## src/rtl/rv16_pkg.sv

```systemverilog
// Shared types and helpers for the rv16 writeback path.
// Holds the queue entry layout and load data extension.
package rv16_pkg;

    localparam int DATA_W     = 16;
    localparam int REG_ADDR_W = 4;

    typedef struct packed {
        logic                  valid;
        logic [REG_ADDR_W-1:0] addr;
        logic [DATA_W-1:0]     data;
    } wb_entry_t;

    function automatic logic [DATA_W-1:0] load_extend(
        input logic [DATA_W-1:0] data,
        input logic              is_byte,
        input logic              sgn
    );
        if (is_byte)
            return {{(DATA_W-8){sgn & data[7]}}, data[7:0]};
        return data;
    endfunction

endpackage

```

## src/rtl/rv16_wb_queue.sv

```systemverilog
// Load-return circular buffer with squash-by-address.
// Squashed entries keep their slot until popped.
module rv16_wb_queue
    import rv16_pkg::*;
#(
    parameter int DEPTH = 4
) (
    input  logic                     rv16_wb_clock,
    input  logic                     rv16_wb_reset,
    input  logic                     push,
    input  wb_entry_t                push_entry,
    input  logic                     pop,
    input  logic                     squash,
    input  logic [REG_ADDR_W-1:0]    squash_addr,
    output wb_entry_t                head,
    output logic                     empty,
    output logic                     full,
    output logic [2**REG_ADDR_W-1:0] pending_mask
);

    localparam int PW = $clog2(DEPTH);

    wb_entry_t     slots [DEPTH];
    logic [PW-1:0] rd_ptr;
    logic [PW-1:0] wr_ptr;
    logic [PW:0]   count;

    assign head  = slots[rd_ptr];
    assign empty = (count == '0);
    assign full  = (count == (PW+1)'(DEPTH));

    always_ff @(posedge rv16_wb_clock or posedge rv16_wb_reset) begin
        if (rv16_wb_reset) begin
            for (int i = 0; i < DEPTH; i++)
                slots[i] <= '0;
            rd_ptr <= '0;
            wr_ptr <= '0;
            count  <= '0;
        end else begin
            if (squash) begin
                for (int i = 0; i < DEPTH; i++)
                    if (slots[i].valid && slots[i].addr == squash_addr)
                        slots[i].valid <= 1'b0;
            end
            if (pop) begin
                slots[rd_ptr].valid <= 1'b0;
                rd_ptr <= rd_ptr + 1'b1;
            end
            if (push) begin
                slots[wr_ptr] <= push_entry;
                wr_ptr <= wr_ptr + 1'b1;
            end
            unique case ({push, pop})
                2'b10:   count <= count + 1'b1;
                2'b01:   count <= count - 1'b1;
                default: count <= count;
            endcase
        end
    end

    always_comb begin
        pending_mask = '0;
        for (int i = 0; i < DEPTH; i++)
            if (slots[i].valid)
                pending_mask[slots[i].addr] = 1'b1;
    end

endmodule

```

## src/rtl/rv16_writeback_unit.sv

```systemverilog
// rv16 writeback stage: merges ALU results and queued loads
// into one registered register-file write per cycle.
module rv16_writeback_unit
    import rv16_pkg::*;
#(
    parameter int DATA  = DATA_W,
    parameter int ADDR  = REG_ADDR_W,
    parameter int DEPTH = 4
) (
    input  logic               rv16_wb_clock,
    input  logic               rv16_wb_reset,
    input  logic               alu_valid_in,
    input  logic [ADDR-1:0]    alu_rd_addr_in,
    input  logic [DATA-1:0]    alu_result_in,
    input  logic               mem_valid_in,
    output logic               mem_ready_out,
    input  logic [ADDR-1:0]    mem_rd_addr_in,
    input  logic [DATA-1:0]    mem_data_in,
    input  logic               mem_byte_in,
    input  logic               mem_sign_in,
    output logic [ADDR-1:0]    rd_addr_out,
    output logic [DATA-1:0]    rd_reg_out,
    output logic [2**ADDR-1:0] pending_mask_out,
    output logic               wb_overlap_err_out
);

    logic            alu_wr;
    logic            mem_acc;
    logic            ld_hit;
    logic            ld_live;
    logic            bypass;
    logic            q_push;
    logic            q_pop;
    logic            q_empty;
    logic            q_full;
    wb_entry_t       q_head;
    wb_entry_t       ld_entry;
    logic [ADDR-1:0] nxt_addr;
    logic [DATA-1:0] nxt_data;
    logic            nxt_err;

    assign mem_ready_out = !rv16_wb_reset && !q_full;

    assign alu_wr  = alu_valid_in && (alu_rd_addr_in != '0);
    assign mem_acc = mem_valid_in && mem_ready_out;
    assign ld_hit  = alu_wr && (mem_rd_addr_in == alu_rd_addr_in);
    assign ld_live = mem_acc && (mem_rd_addr_in != '0) && !ld_hit;

    // An idle slot goes straight to the output register.
    assign bypass = ld_live && !alu_wr && q_empty;
    assign q_push = ld_live && !bypass;
    assign q_pop  = !alu_wr && !q_empty;

    assign ld_entry.valid = 1'b1;
    assign ld_entry.addr  = mem_rd_addr_in;
    assign ld_entry.data  = load_extend(mem_data_in, mem_byte_in, mem_sign_in);

    rv16_wb_queue #(
        .DEPTH(DEPTH)
    ) u_queue (
        .rv16_wb_clock(rv16_wb_clock),
        .rv16_wb_reset(rv16_wb_reset),
        .push         (q_push),
        .push_entry   (ld_entry),
        .pop          (q_pop),
        .squash       (alu_wr),
        .squash_addr  (alu_rd_addr_in),
        .head         (q_head),
        .empty        (q_empty),
        .full         (q_full),
        .pending_mask (pending_mask_out)
    );

    always_comb begin
        nxt_addr = '0;
        nxt_data = '0;
        if (alu_wr) begin
            nxt_addr = alu_rd_addr_in;
            nxt_data = alu_result_in;
        end else if (bypass) begin
            nxt_addr = ld_entry.addr;
            nxt_data = ld_entry.data;
        end else if (q_pop && q_head.valid) begin
            nxt_addr = q_head.addr;
            nxt_data = q_head.data;
        end
    end

    assign nxt_err = alu_wr && (pending_mask_out[alu_rd_addr_in]
                                || (mem_acc && ld_hit));

    always_ff @(posedge rv16_wb_clock or posedge rv16_wb_reset) begin
        if (rv16_wb_reset) begin
            rd_addr_out        <= '0;
            rd_reg_out         <= '0;
            wb_overlap_err_out <= 1'b0;
        end else begin
            rd_addr_out        <= nxt_addr;
            rd_reg_out         <= nxt_data;
            wb_overlap_err_out <= wb_overlap_err_out | nxt_err;
        end
    end

endmodule
```

## config.mk

```make
export PLATFORM = asap7
export DESIGN_NAME = rv16_writeback_unit
export DESIGN_NICKNAME = d
export VERILOG_FILES = /design/src/rtl/rv16_pkg.sv /design/src/rtl/rv16_wb_queue.sv /design/src/rtl/rv16_writeback_unit.sv
export SDC_FILE = /design/constraint.sdc
export NUM_CORES = 1
export LEC_CHECK = 0
export BUFFER_PORTS_ARGS = -buffer_cell BUFx2_ASAP7_75t_R
export CORE_MARGIN = 2
export CORE_UTILIZATION = 60
export CORNER = BC
export CTS_CLUSTER_SIZE = 12
export DETAILED_ROUTE_END_ITERATION = 8
export PLACE_DENSITY_LB_ADDON = 0.2
export SLEW_MARGIN = 20
export SYNTH_ARGS = -nofsm -noshare
export SYNTH_HDL_FRONTEND = slang
export SYNTH_SLANG_ARGS = --single-unit
export TNS_END_PERCENT = 20
```

## constraint.sdc

```tcl
# times in ps, capacitances in fF
create_clock -name rv16_wb_clock -period 991 [get_ports rv16_wb_clock]
set_input_delay 99.1 -clock rv16_wb_clock [delete_from_list [all_inputs] [get_ports rv16_wb_clock]]
set_output_delay 99.1 -clock rv16_wb_clock [all_outputs]
set_load 2 [all_outputs]
```

# Word-level counts from Yosys, hierarchy flattened

Index checks and enable logic that the tools add are counted.

Multipliers: 0
Bitwise logic cells: 7
Order comparisons: 13
Eq/ne operators: 8
Shift-type cells: 0
$add $sub $neg: 4
Reduce and logical (&&, ||, !) cells: 34
Muxes and demuxes: 43
Div/mod/pow operators: 0

Operator list:

| operator                                                                     | number |
|---|---|
| 84-bit bitwise mux                                                           | 2 |
| 84-bit two-way mux                                                           | 2 |
| 16-bit two-way mux                                                           | 9 |
| 21-bit demux with 2-bit select                                               | 2 |
| 21-bit two-way mux                                                           | 4 |
| 16-bit bitwise OR                                                            | 3 |
| 21-bit binary-select mux with 2-bit select                                   | 1 |
| 4-bit by 5-bit less-than comparator with 1-bit output, second input constant | 5 |
| 1-bit logical AND                                                            | 23 |
| 4-bit equality test                                                          | 5 |
| 1-bit demux with 4-bit select                                                | 4 |
| 4-bit by 1-bit >= comparator with 1-bit output, second input constant        | 4 |
| 1-bit two-way mux                                                            | 14 |
| 4-bit two-way mux                                                            | 3 |
| 4-bit nonzero test                                                           | 2 |
| 3-bit >= comparator, second input constant                                   | 2 |
| 1-bit logical NOT                                                            | 6 |
| 3-bit by 1-bit less-than comparator with 1-bit output, second input constant | 2 |
| 2-bit inverter with 3-bit output                                             | 2 |
| 3-bit one-hot mux with 2 select lines                                        | 1 |
| 2-bit by 1-bit adder with 2-bit output, second input constant                | 2 |
| 1-bit binary-select mux with 4-bit select                                    | 1 |
| 3-bit by 1-bit adder with 3-bit output, second input constant                | 1 |
| 3-bit equality test, second input constant                                   | 1 |
| 8 further kinds                                                              | 8 |

Register bits after elaboration: 112
Bits in writable memories: 0
Logic and storage cells: 127
ROM bits: 0
Input bits: 46
Latch bits: 0
Memories kept: 0
Output and inout bits: 38

# Longest topological paths before layout

Depth in word-level cells: 16
Gate-level depth with buffers: 10
Gate-level depth less buffers: 7

# Hierarchy

From an unflattened synthesis, not the netlist that was laid out.

Cell total of the unflattened synthesis: 708
Area total of the unflattened synthesis: 100.748 um^2

Modules (own cells, without submodules):

| module              | instances | seq. area each (um^2) | cells each | area an instance (um^2) |
|---|---|---|---|---|
| rv16_wb_queue       | 1         | 34.496                | 574        | 81.356 |
| rv16_writeback_unit | 1         | 7.961                 | 134        | 19.391 |

# Worst setup path before layout

OpenSTA, ideal clock, no wires.

Path type: input to register
From: input port rv16_wb_reset
To: register u_queue.slots[16] (netlist bit)
Data required time: 976.4 ps
Setup time: 14.6 ps
Slack: 417.6 ps
Data arrival time: 558.8 ps
Cell stages on the path: 9
Buffers on the path: 2
Cell sequence: INVx1 OA211x2 AND4x1 OR3x1 OR3x1 BUFx6f BUFx12f NAND2x1 OA21x2

Word-level cells in the longest chain between the ends: 10

Ends and longest elaborated chain:

| what                             | line                      | text |
|---|---|---|
| start, declared                  | rv16_writeback_unit.sv:11 | `input logic rv16_wb_reset,` |
| 1-bit logical NOT (no line) *    | -                         |  |
| 1-bit logical AND *              | rv16_writeback_unit.sv:42 | `assign mem_ready_out = !rv16_wb_reset && !q_full;` |
| 1-bit logical AND *              | rv16_writeback_unit.sv:45 | `assign mem_acc = mem_valid_in && mem_ready_out;` |
| 1-bit logical AND * (2 in a row) | rv16_writeback_unit.sv:47 | `assign ld_live = mem_acc && (mem_rd_addr_in != '0) && !ld_hit;` |
| 1-bit logical AND (2 in a row)   | rv16_writeback_unit.sv:50 | `assign bypass = ld_live && !alu_wr && q_empty;` |
| 1-bit logical NOT                | rv16_writeback_unit.sv:51 | `assign q_push = ld_live && !bypass;` |
| 1-bit logical AND *              | rv16_writeback_unit.sv:51 |  |
| 84-bit two-way mux *             | rv16_wb_queue.sv:49       | `if (push) begin` |
| end signal, assigned by index    | rv16_wb_queue.sv:50       | `slots[wr_ptr] <= push_entry;` |
| end, declared                    | rv16_wb_queue.sv:23       | `wb_entry_t slots [DEPTH];` |

Mark *: on every way between the ends. The rest lies on a longest branch, timed or not.
A chain may end at the register's enable or synchronous reset.

# Worst setup path in the final report

From: input port rv16_wb_reset
To: register u_queue.slots[13] (netlist bit)

The elaborated chain is that of the path after synthesis.

==> results.md <==
- Crit path cell chain: BUFx2, INVx2, OA211x2, AND4x1, OR3x1, OR3x1, BUFx3, NAND2x1, OA21x2
- DP HPWL: 1558 um
- Post-DRT Antenna Nets: 0
- Fin nets: 914
- Total grt overflow: 0
- CTS root buffer: BUFx4
- Initial DRC Count: 299
- Final hold violation count: 0
- Die ar.: 289.9 sq um
- Avg Inst Size Synth: 0.1418 sq um
- Skew-Pair Late Insertion Delay: 53 ps
- Gates resized, CTS repair: 0
- Vias in the first global route: 6,743
- Arrival time worst endpoint: 496 ps
- RD Place Congestion: 0.6148
- Worst Hold Endpoint: u_queue.slots[9]
- P_leak: 58.96 nW
- # setup viols final: 0
- GRT Util Overall: 9.294%
- # IOs: 84
- Area grow syn2layout: 10.84%
- WP data required: 1029 ps
- Maximum vdd drop: 2.082 mV
- Cell count after synthesis: 718
- Rel. slew slack: 34.27%
- Slew at the pin closest to its max-slew limit: 210.3 ps
- Type of the worst min-delay path: reg2reg
- TritonCTS clock tree: built
- Fraction of layout cells with a size suffix above 1: 35.40%
- Via count: 7,529
- # hold bufs at CTS: 0
- Startpoint types: input pin
- CP dominant cell by count: OR3x1
- Critical register-to-register path startpoint: u_queue.rd_ptr[1]
- CTS Buf Count: 9
- Die height: 17.03 um
- TritonCTS Sinks: 112
- Overall power: 0.9788 mW
- Reg-to-reg slack, setup: 589 ps
- Die width: 17.03 um
- RSZ-0062 raised after global routing: no
- HP Start: u_queue.slots[9]
- Minimum clock period: 457.4 ps
- Residual DRC: 0
- Synth top area share: 41.71%
- Delay of the slowest critical-path stage: 70 ps
- Setup CP Type: in2reg
- Top cells by area, synth: DFFASRHQNx1 42%, NAND2x1 9.1%, OA21x2 8.0%, AO21x1 3.5%, AO222x2 3.4%
- CTS clock-pin slew for the worst setup and hold paths: 24 ps
- Core box area: 164.5 sq um
- Status: completed
- CTS HTree Levels: 3
- PwrDens: 8675 mW/mm^2
- Worst Skew: 5.107 ps
- Largest net degree at the start of global routing: 68
- Row Count: 47
- Setup_tns: 0 ps
- Longest Clk Path Bufs: 2
- Post-CTS setup buffers: 0
- First-pass GRT wire length: 3471 um
- WHS Path Cells: 2
- Mapped cell area: 101.8 sq um
- Initial Utilization: 61.90%
- Critical R2R Capture: rd_reg_out[9]
- Vias per cell: 7.786
- Synth Register Bits: 112
- CP max-delay cell: OA211x2
- Number of library cell types mapped by synthesis: 32
- Synth area leader: DFFASRHQNx1
- Crit. End Element: flip-flop
- DR WL/cell: 2.320 um
- Antenna diodes: 0
- Crit path max fanout: 56
- Commonest non-fill, non-tap cells in the layout: 112 x DFFASRHQNx1, 112 x TIEHIx1, 106 x NAND2x1
- Register area share after synthesis: 41.71%
- Max-cap violations: 0
- WL final: 2243 um
- DR pass1 iterations: 4
- Max Freq: 2186 MHz
- PortBufs: 83
- Post-route clock period utilization: 46.15%
- FF-to-FF path depth: 5
- Ys Warns: 1
- Final Max Tran Viols: 0
==> metrics by stage <==
stage	cell area (sq um)	hold WS (ps)	util [%]	instances	worst slack (ps)
2_1_floorplan	106.7	46.43	-	829	417.6
3_3_place_gp	109.9	47.73	66.83	947	470.6
3_5_place_dp	109.9	47.55	66.83	947	461.9
4_1_cts	112.0	48.66	68.09	963	513.8
5_1_grt	112.8	50.14	68.61	967	524.2
6_report	112.8	48.74	68.61	967	533.6
==> metal layers <==
metal	routed length (um)	global-route usage [%]
M7	0	0
M6	0	0
M2	750	20.86
M3	1124	19.48
M4	286	2.473
M5	81	2.326
==> cell families after synthesis <==
kind of cell / after synthesis / synth area share (%)
AND/OR/NAND/NOR: 241 / 21.76
XOR/XNOR: 26 / 4.096
buffers and inverters: 123 / 8.336
AO/OA/AOI/OAI: 215 / 24.06
other: 1 / 0.04297
flip-flops: 112 / 41.71
==> power breakdown <==
| group | internal (mW) | switching (mW) | leakage, nW |
|---|---|---|---|
| Combinational | 0.275 | 0.217 | 43.9 |
| Sequential | 0.288 | 0.101 | 13.5 |
| Clock | 0.0391 | 0.0598 | 1.49 |
==> worst max path at each step <==
stage | cells past startpoint | to | from
floorplan | 9 | u_queue.slots[16] | rv16_wb_reset
global placement | 8 | u_queue.slots[32] | rv16_wb_reset
detailed placement | 8 | u_queue.slots[32] | rv16_wb_reset
CTS | 8 | u_queue.slots[79] | rv16_wb_reset
global route | 9 | u_queue.slots[14] | rv16_wb_reset
finish | 9 | u_queue.slots[13] | rv16_wb_reset
==> state kept, by name, summed over array words and instances, names as in the netlist <==
| name | cells |
|---|---|
| u_queue.rd_ptr | 2 |
| rd_reg_out | 16 |
| u_queue.count | 3 |
| u_queue.slots | 84 |
| u_queue.wr_ptr | 2 |
| wb_overlap_err_out | 1 |
| rd_addr_out | 4 |
==> synth_stat cells (all sizes together) <==
cell         n
AO21        41
OR2         24
OA22         1
OA21        80
AND5         1
XOR2        16
NOR2        20
XNOR2       10
OR3         10
NAND2      106
OR4          8
OAI21       18
AO32        16
AND2        20
OA31         2
OA211       27
AO222       20
AND3        24
AND4        17
DFFASRHQN  112
NOR3         5
OR5          6
TIEHI        1
BUF         62
AO221        9
INV         61
AO211        1
==> worst max-delay path: cells and delay by family <==
family,cells,cell delay [ps]
buffers and inverters,3,103
AOI/OAI and AO/OA,2,88
and+or+nand+nor,4,179
==> final cells by class <==
class                      instances  area (sq um)
clock buffer                      12         1.443
clock inverter                     4        0.6415
fill                             863         51.63
inverter                          61         2.683
multi-input combinational        482         50.81
sequential                       112         42.46
tap                               94         2.741
tie                              112         4.899
timing repair buffer              90         7.159
(Power assumes the default switching activity.)
